$ cat src/rtl/spi_reg_slave.sv
// spi_reg_slave: CPOL=0 SPI slave, oversampled in clk, bridging a host to a register file.
// Frame = R/W bit, ADDR_W address bits, then DATA_W-bit words with optional address auto-increment.
module spi_reg_slave #(
   parameter int ADDR_W      = 7,
   parameter int DATA_W      = 8,
   parameter int SYNC_STAGES = 2,
   parameter int RD_LAT      = 1,
   parameter bit BURST_EN    = 1'b1
) (
   input  logic              clk,
   input  logic              rst_n,
   input  logic              sclk,
   input  logic              cs_n,
   input  logic              mosi,
   output logic              miso,
   output logic              miso_oe,
   output logic              wr_en,
   output logic [ADDR_W-1:0] wr_addr,
   output logic [DATA_W-1:0] wr_data,
   output logic              rd_req,
   output logic [ADDR_W-1:0] rd_addr,
   input  logic [DATA_W-1:0] rd_data,
   output logic              frame_err,
   output logic              busy
);
   localparam int MW = ADDR_W > DATA_W ? ADDR_W : DATA_W;
   localparam int CW = $clog2(MW + 1);
   typedef enum logic [2:0] {IDLE, CMD, ADDR, WDATA, RDATA, SKIP} state_t;
   state_t state_q, state_d;
   logic [SYNC_STAGES-1:0] sclk_sr, cs_sr, mosi_sr;
   logic sclk_s, cs_s, mosi_s, sclk_q, rise, fe, rw, in_data, stop, addr_end, word_end, load;
   logic [CW-1:0] cnt;
   logic [ADDR_W-1:0] addr, addr_nxt;
   logic [DATA_W-1:0] sh, sh_nxt;
   logic [3:0] dly_q;
   logic [4:0] dly;
   assign sclk_s   = sclk_sr[SYNC_STAGES-1];
   assign cs_s     = cs_sr[SYNC_STAGES-1];
   assign mosi_s   = mosi_sr[SYNC_STAGES-1];
   assign rise     = sclk_s & ~sclk_q;
   // a fall coinciding with cs_n rise is dropped so the abort rule sees the partial word
   assign fe       = ~sclk_s & sclk_q & ~cs_s;
   assign in_data  = state_q == WDATA || state_q == RDATA;
   assign stop     = cs_s && state_q != IDLE;
   assign addr_end = fe && state_q == ADDR && cnt == CW'(ADDR_W - 1);
   assign word_end = fe && in_data && cnt == CW'(DATA_W - 1);
   assign addr_nxt = {addr[ADDR_W-2:0], mosi_s};
   assign sh_nxt   = {sh[DATA_W-2:0], mosi_s};
   assign dly      = {dly_q, rd_req};
   assign load     = |(dly & (5'd1 << RD_LAT));
   assign busy     = ~cs_s;
   always_ff @(posedge clk or negedge rst_n)
      if (!rst_n) state_q <= IDLE;
      else state_q <= state_d;
   always_comb begin
      state_d = state_q;
      if (cs_s) state_d = IDLE;
      else if (state_q == IDLE) state_d = CMD;
      else if (fe && state_q == CMD) state_d = ADDR;
      else if (addr_end) state_d = rw ? RDATA : WDATA;
      else if (word_end && !BURST_EN) state_d = SKIP;
   end
   always_ff @(posedge clk or negedge rst_n)
      if (!rst_n) begin
         sclk_sr   <= '0;
         cs_sr     <= '1;
         mosi_sr   <= '0;
         sclk_q    <= 1'b0;
         dly_q     <= '0;
         rw        <= 1'b0;
         cnt       <= '0;
         addr      <= '0;
         sh        <= '0;
         miso      <= 1'b0;
         miso_oe   <= 1'b0;
         wr_en     <= 1'b0;
         wr_addr   <= '0;
         wr_data   <= '0;
         rd_req    <= 1'b0;
         rd_addr   <= '0;
         frame_err <= 1'b0;
      end else begin
         sclk_sr   <= {sclk_sr[SYNC_STAGES-2:0], sclk};
         cs_sr     <= {cs_sr[SYNC_STAGES-2:0], cs_n};
         mosi_sr   <= {mosi_sr[SYNC_STAGES-2:0], mosi};
         sclk_q    <= sclk_s;
         dly_q     <= dly[3:0];
         wr_en     <= word_end && state_q == WDATA;
         rd_req    <= (addr_end && rw) || (word_end && state_q == RDATA && BURST_EN);
         frame_err <= stop && (state_q == CMD || state_q == ADDR || (in_data && |cnt));
         cnt       <= (cs_s || addr_end || word_end || state_q == CMD) ? '0 :
                      (fe && (state_q == ADDR || in_data)) ? cnt + 1'b1 : cnt;
         if (fe && state_q == CMD) rw <= mosi_s;
         if (fe && state_q == ADDR) addr <= addr_nxt;
         if (addr_end) rd_addr <= addr_nxt;
         if (word_end) begin
            addr    <= addr + 1'b1;
            rd_addr <= addr + 1'b1;
         end
         if (word_end && state_q == WDATA) begin
            wr_addr <= addr;
            wr_data <= sh_nxt;
         end
         sh      <= load ? rd_data : (fe && state_q == WDATA) ? sh_nxt :
                    (rise && state_q == RDATA) ? {sh[DATA_W-2:0], 1'b0} : sh;
         miso    <= (cs_s || state_q != RDATA) ? 1'b0 : rise ? sh[DATA_W-1] : miso;
         miso_oe <= (cs_s || state_q != RDATA) ? 1'b0 : rise | miso_oe;
      end
endmodule

$ cat config.mk
export PLATFORM = ihp-sg13g2
export DESIGN_NAME = spi_reg_slave
export DESIGN_NICKNAME = d
export VERILOG_FILES = /design/src/rtl/spi_reg_slave.sv
export SDC_FILE = /design/constraint.sdc
export NUM_CORES = 1
export LEC_CHECK = 0
export BUFFER_PORTS_ARGS = -buffer_cell sg13g2_buf_2
export CAP_MARGIN = 30
export CORE_ASPECT_RATIO = 0.5
export CORE_MARGIN = 24
export CORE_UTILIZATION = 50
export CTS_CLUSTER_DIAMETER = 30
export DETAILED_ROUTE_END_ITERATION = 16
export PLACE_DENSITY = 0.83
export SLEW_MARGIN = 10
export SYNTH_ARGS = -nofsm -noshare
export SYNTH_HDL_FRONTEND = slang
export SYNTH_SLANG_ARGS = --single-unit
$ cat constraint.sdc
create_clock -name clk -period 1.37 [get_ports clk]
set_input_delay 0.0685 -clock clk [delete_from_list [all_inputs] [get_ports clk]]
set_output_delay 0.0685 -clock clk [all_outputs]
set_load 0.02 [all_outputs]
==> results of run 1 <==
==> stage by stage <==
step	hold WS, ns	power [mW]	instances	instance area, um^2	utilization (%)
after floorplan	0.101	2.91	272	4970	-
after global placement	0.160	3.03	331	5460	60.4
after detailed placement	0.162	3.06	331	5460	60.4
after CTS	0.00645	5.49	361	6350	70.3
after global routing	0.0112	5.66	364	6400	70.8
final	0.0125	5.48	364	6400	70.8
==> where the power goes <==
| part | internal, mW | total, mW | switching (mW) |
|---|---|---|---|
| combinational | 0.194 | 0.443 | 0.249 |
| clock | 1.76 | 2.40 | 0.640 |
| sequential | 2.54 | 2.64 | 0.104 |
| total | 4.49 | 5.48 | 0.994 |
==> path summary, 6_finish.rpt <==
check | startpoint | end | slack (ns) | cells past startpoint
max in group asynchronous | rst_n | wr_addr[3] | 0.88 | 3
setup reg to reg | sclk_sr[1] | rd_addr[4] | 0.07 | 5
hold reg to reg | mosi_sr[0] | mosi_sr[1] | 0.19 | 0
min in group asynchronous | rst_n | wr_data[4] | 0.02 | 1
setup / recovery | sclk_sr[1] | rd_addr[4] | 0.07 | 5
hold / removal | rd_data[2] | sh[2] | 0.01 | 3
==> layer usage <==
metal | vias up | GRT usage [%]
Metal1 | 1173 | -
Metal2 | 1086 | 16.9
Metal3 | 121 | 9.54
Metal4 | 2 | 0
Metal5 | - | 0
==> cell usage in the layout (no fill, tap or decap), types with 3 or more instances in the layout <==
cell type      count
nand2_1           24
inv_1             22
nor3_1             4
buf_2             47
o21ai_1           32
and3_1             3
nor2_1            14
nand2b_1           9
a221oi_1          10
buf_16            16
buf_1             27
nand3_1            5
dlygate4sd3_1      7
nor2b_1           12
dfrbpq_1          58
nand3b_1           3
a21oi_1           18
a22oi_1            3
and2_1             8
a21o_1             3
mux2_1            19
==> logic make-up (layout without fill, tap and decap cells) <==
group                  count (synthesis)  count (layout)  share of synthesized area (%)
buffers and inverters                 29             121                           4.16
flip-flops                            58              58                           57.2
AND/OR/NAND/NOR                       96              96                           17.1
multiplexers                          19              19                           6.94
XOR/XNOR                               4               4                           1.17
AO/OA/AOI/OAI                         66              66                           13.5
==> critical path: stages (launching register included) <==
cell and delay, ns:
dfrbpq_1 0.18, nand3b_1 0.18, nand3b_1 0.20, or3_2 0.29, and2_2 0.14, a221oi_1 0.16
==> repair_timing <==
item | 4_1_cts | 5_1_grt
setup buffers | 0 | 3
hold buffers | 7 | 0
hold endpoints to repair | 7 | 0
gates resized for setup | 0 | 5
setup endpoints to repair | 0 | 19
==> final cells by class <==
cell class	count	area, um^2	share of cell area [%]
timing repair buffer	82	751	11.7
clock inverter	6	32.7	0.510
sequential	58	2840	44.4
multi-input combinational	185	1940	30.3
clock buffer	17	749	11.7
inverter	16	87.1	1.36
==> flip-flops by register name, indices dropped and copies added, names as in the netlist, 2 cells and up <==
| register | count |
|---|---|
| sclk_sr | 2 |
| addr | 7 |
| cs_sr | 2 |
| wr_addr | 7 |
| rd_addr | 7 |
| mosi_sr | 2 |
| cnt | 4 |
| state_q | 3 |
| sh | 8 |
| wr_data | 8 |
==> flow_summary.toml, run 1 <==
[floorplanning]
coreArea_um2 = 9040
tap_cells = 0
die_w_um = 189
die_area_um2 = 22400
row_count = 17
start_util_pct = 55.0
die_h_um = 118
pin_count = 41

[sta]
fanout_violations = 1
finalSetupViolCount = 0
achievable-frequency_ghz = 0.767
min_period_over_period_pct = 95.2
timing_hold_violations_final = 0
setup_total_negative_slack_ns = 0
worstMarginPinSlew_ns = 0.292
report.final.slew_viol_count = 0
layout_min_cycle_time_ns = 1.30
setup_slack_ns = 0.0655
slew-limit-headroom_pct = 88.4
fin_skew_ns = 0.00641

[synthesis]
yosysMostFrequentCell = "dfrbpq_1"
synth.distinct_cells = 29
syn-num-nets = 285
yosys.area.top_type = "dfrbpq_1"
synth_warnings = 1
synth_area_leaders = "dfrbpq_1 57%, mux2_1 6.9%, o21ai_1 5.8%"
ys_seq_area_share_pct = 57.2
ys_ff_latch = 58
synth_commonest_cells = "58 x dfrbpq_1, 32 x o21ai_1, 24 x nand2_1, 19 x mux2_1, 18 x a21oi_1"
synthesis.area_um2 = 4970
synthCells = 272
avgSynthCellArea_um2 = 18.3
synth_top_cell_area_share_pct = 57.2
synth-main-ff-cell = "dfrbpq_1"

[finish]
fillerInstances = 367
nNetsFinal = 373
layout-drive-gt1-share_pct = 19.5
layout-area-overhead-vs-synth_pct = 28.8
n_antenna_cell = 0

[detailed_routing]
wl_metal2_um = 5250
drt-vias-per-instance = 6.54
ant_nets = 0
dr_wl_metal4_um = 603
drt_iter0_drc = 188
vias = 2382
drc_errors = 0
wl_metal3_um = 4170
routedWlPerCell_um = 27.6
drt_first_pass_iters = 4
highest_layer = "Metal5"
routed_wl_um = 10000

[hold_path]
min_path_type = "in -> reg"

[power]
powerDensity_nw_per_um2 = 857
peakVddDrop_v = 0.0111
leakage_nw = 224

[clock_network]
numCtsBuffers = 17
clockBufferDepth = 2
cts_root_buffer = "buf_8"
cts_sinks = 58
clk_latency_ns = 0.29
path_clk_slew_ns = 0.03
cts_tree = "done"
htreeDepth = 4

[run]
max_cap_viol_count = 0

[setup_path]
cp_data_required_time_ns = 1.52
setup.worst_path.class = "reg -> reg"
end_kind = "flop"
crit_arrival_ns = 1.45
cp-start-kind = "flop"
path_max_fanout = 8

[global_routing]
grt_max_degree = 17
grt_pass1_vias = 2386
track_usage_pct = 6.38
grt_pass1_wl_um = 16000
overflow = 0
antenna_found_initial = 0

[placement]
post-place-ws_ns = 0.0746
io_buffers = 40
gp_congestion = 0.504
hpwl_um = 6850

[run_status]
outcome = "complete, but fails checks"
violations = "fanout limit"
Note: power is estimated with default switching activity, not from simulation.
==> run 2, diff against run 1 <==
--- a/config.mk
+++ b/config.mk
@@ -10,9 +10,11 @@
 export CORE_ASPECT_RATIO = 0.5
 export CORE_MARGIN = 24
 export CORE_UTILIZATION = 50
+export CTS_BUF_LIST = sg13g2_buf_8
 export CTS_CLUSTER_DIAMETER = 30
 export DETAILED_ROUTE_END_ITERATION = 16
-export PLACE_DENSITY = 0.83
+export HOLD_SLACK_MARGIN = 0.08
+export PLACE_DENSITY_LB_ADDON = 0.1
 export SLEW_MARGIN = 10
 export SYNTH_ARGS = -nofsm -noshare
 export SYNTH_HDL_FRONTEND = slang
==> run 2 against run 1 <==
The run still ends with fanout limit unresolved. Cell count up 1.9%. Combinational power down 4.5%. Clock-buffer cell count unchanged. Die area unchanged. Clock skew down 0.0025 ns. Hold slack better by 0.084 ns. Setup slack better by 0.066 ns. Total power down 19%. Critical path depth up 1. Cell area down 4.2%. Sequential share of layout area up 2.0 points. Global-route usage down 0.63 points.
==> flow_summary.toml, run 2 (same netlist as run 1, synthesis figures left out) <==
[finish]
n_antenna_cell = 0
layout_common_cells = "58 x dfrbpq_1, 48 x buf_2, 32 x o21ai_1"
final_cells = 371
final_area_um2 = 6130
largestRegisters = "sh (8), wr_data (8)"
layout-drive-gt1-share_pct = 19.1
final_common_cell = "dfrbpq_1"
layout-area-overhead-vs-synth_pct = 23.3
nNetsFinal = 380

[clock_network]
cts_root_buffer = "buf_8"
clockBufferDepth = 2
htreeDepth = 4
clk_latency_ns = 0.22
numCtsBuffers = 17
path_clk_slew_ns = 0.03
cts_sinks = 58
cts_tree = "done"

[run_status]
outcome = "complete, but fails checks"
violations = "fanout limit"

[setup_path]
cpMostUsedCell = "nand3b_1"
setup.worst_path.class = "reg -> reg"
worstPathCellList = "nand3b_1 > nand3b_1 > or3_1 > buf_2 > and2_2 > a221oi_1"
cp-start-kind = "flop"
end_kind = "flop"
cp_data_required_time_ns = 1.45
max_stage_delay_ns = 0.19
critPathSlowestCell = "dfrbpq_1"
crit_arrival_ns = 1.32
path_max_fanout = 7

[global_routing]
overflow = 0
grt_pass1_wl_um = 14800
antenna_found_initial = 0
grt_pass1_vias = 2396
track_usage_pct = 5.75
grt_max_degree = 17

[sta]
min_period_over_period_pct = 90.4
timing_hold_violations_final = 0
rsz0062_at_grt = "false"
finalSetupViolCount = 0
report.final.slew_viol_count = 0
worstMarginPinSlew_ns = 0.353
setup_slack_ns = 0.132
layout_min_cycle_time_ns = 1.24
fin_skew_ns = 0.00394
fanout_violations = 1
setup_total_negative_slack_ns = 0
slew-limit-headroom_pct = 85.9
achievable-frequency_ghz = 0.808
hold_ws_ns = 0.0968

[placement]
placed_area_um2 = 5480
io_buffers = 40
gp_congestion = 0.522
post-place-ws_ns = 0.0814
hpwl_um = 6890
dp.cells = 334

[detailed_routing]
wl_metal2_um = 4280
routedWlPerCell_um = 24.3
dr_wl_metal4_um = 58
drt_first_pass_iters = 4
wl_metal3_um = 4660
vias = 2228
routed_wl_um = 9000
drt-vias-per-instance = 6.01
drt_iter0_drc = 208
drc_errors = 0
ant_nets = 0

[floorplanning]
start_util_pct = 55.0
die_w_um = 189
die_area_um2 = 22400
die_h_um = 118
row_count = 17
coreArea_um2 = 9040
pin_count = 41
tap_cells = 0

[run]
max_cap_viol_count = 0

[power]
peakVddDrop_v = 0.00613
powerDensity_nw_per_um2 = 728
leakage_nw = 223

[hold_path]
min_path_type = "in -> reg"
run 2: changes by cell type in the layout (fill, tap and decap cells not counted):
cell           change
buf_1              +2
buf_16            -16
buf_2              +1
buf_4              +1
buf_8             +16
dlygate4sd3_1      +3
nor3_1             +1
nor3_2             -1
or3_1              +1
or3_2              -1
run 2: path summary, 6_finish.rpt:
path	end	slack, ns	cells after the start	startpoint
setup / recovery	rd_addr[4]	0.13	6	sclk_sr[1]
hold / removal	sh[7]	0.1	3	rd_data[7]
setup reg to reg	rd_addr[4]	0.13	6	sclk_sr[1]
hold reg to reg	sclk_sr[1]	0.19	0	sclk_sr[0]
max in group asynchronous	frame_err	0.54	4	rst_n
min in group asynchronous	addr[3]	0.43	2	rst_n
run 2: cell type report:
cell class | instances | area (um^2)
Clock buffer | 17 | 401
Fill cell | 436 | 2910
Multi-Input combinational cell | 185 | 1930
Clock inverter | 6 | 32.7
Timing Repair Buffer | 89 | 838
Sequential cell | 58 | 2840
Inverter | 16 | 87.1
run 2: what timing repair did:
action,4_1_cts,5_1_grt
gates resized for setup,0,3
endpoints found under the hold margin,12,0
hold buffers,10,0
endpoints found under the setup margin,0,19
setup buffers,0,4
run 2: where the power goes:
part           internal (mW)  total (mW)  switching, mW
registers               2.54        2.63         0.0965
clock network          0.912        1.41          0.494
logic                  0.199       0.423          0.224
run 2: metrics by stage:
| stage | power [mW] | utilization [%] |
|---|---|---|
| after detailed placement | 3.05 | 60.7 |
| final | 4.46 | 67.8 |
| after global routing | 4.64 | 67.8 |
| after CTS | 4.48 | 67.3 |
| after global placement | 3.04 | 60.7 |
| after floorplan | 2.91 | - |
run 2: metal layers:
layer / part of all wire [%] / vias to the layer above / track usage, %
Metal1: - / 1184 / -
Metal2: 48 / 1024 / 12.7
Metal3: 52 / 20 / 10.5
Metal4: 0.64 / 0 / 0
Metal5: 0 / - / 0
run 2: worst max-delay path: cells and delay by family (launching register included):
kind	cells	cell delay (ns)
compound gates	1	0.15
simple gates	4	0.64
buf+inv	1	0.12
flops	1	0.19
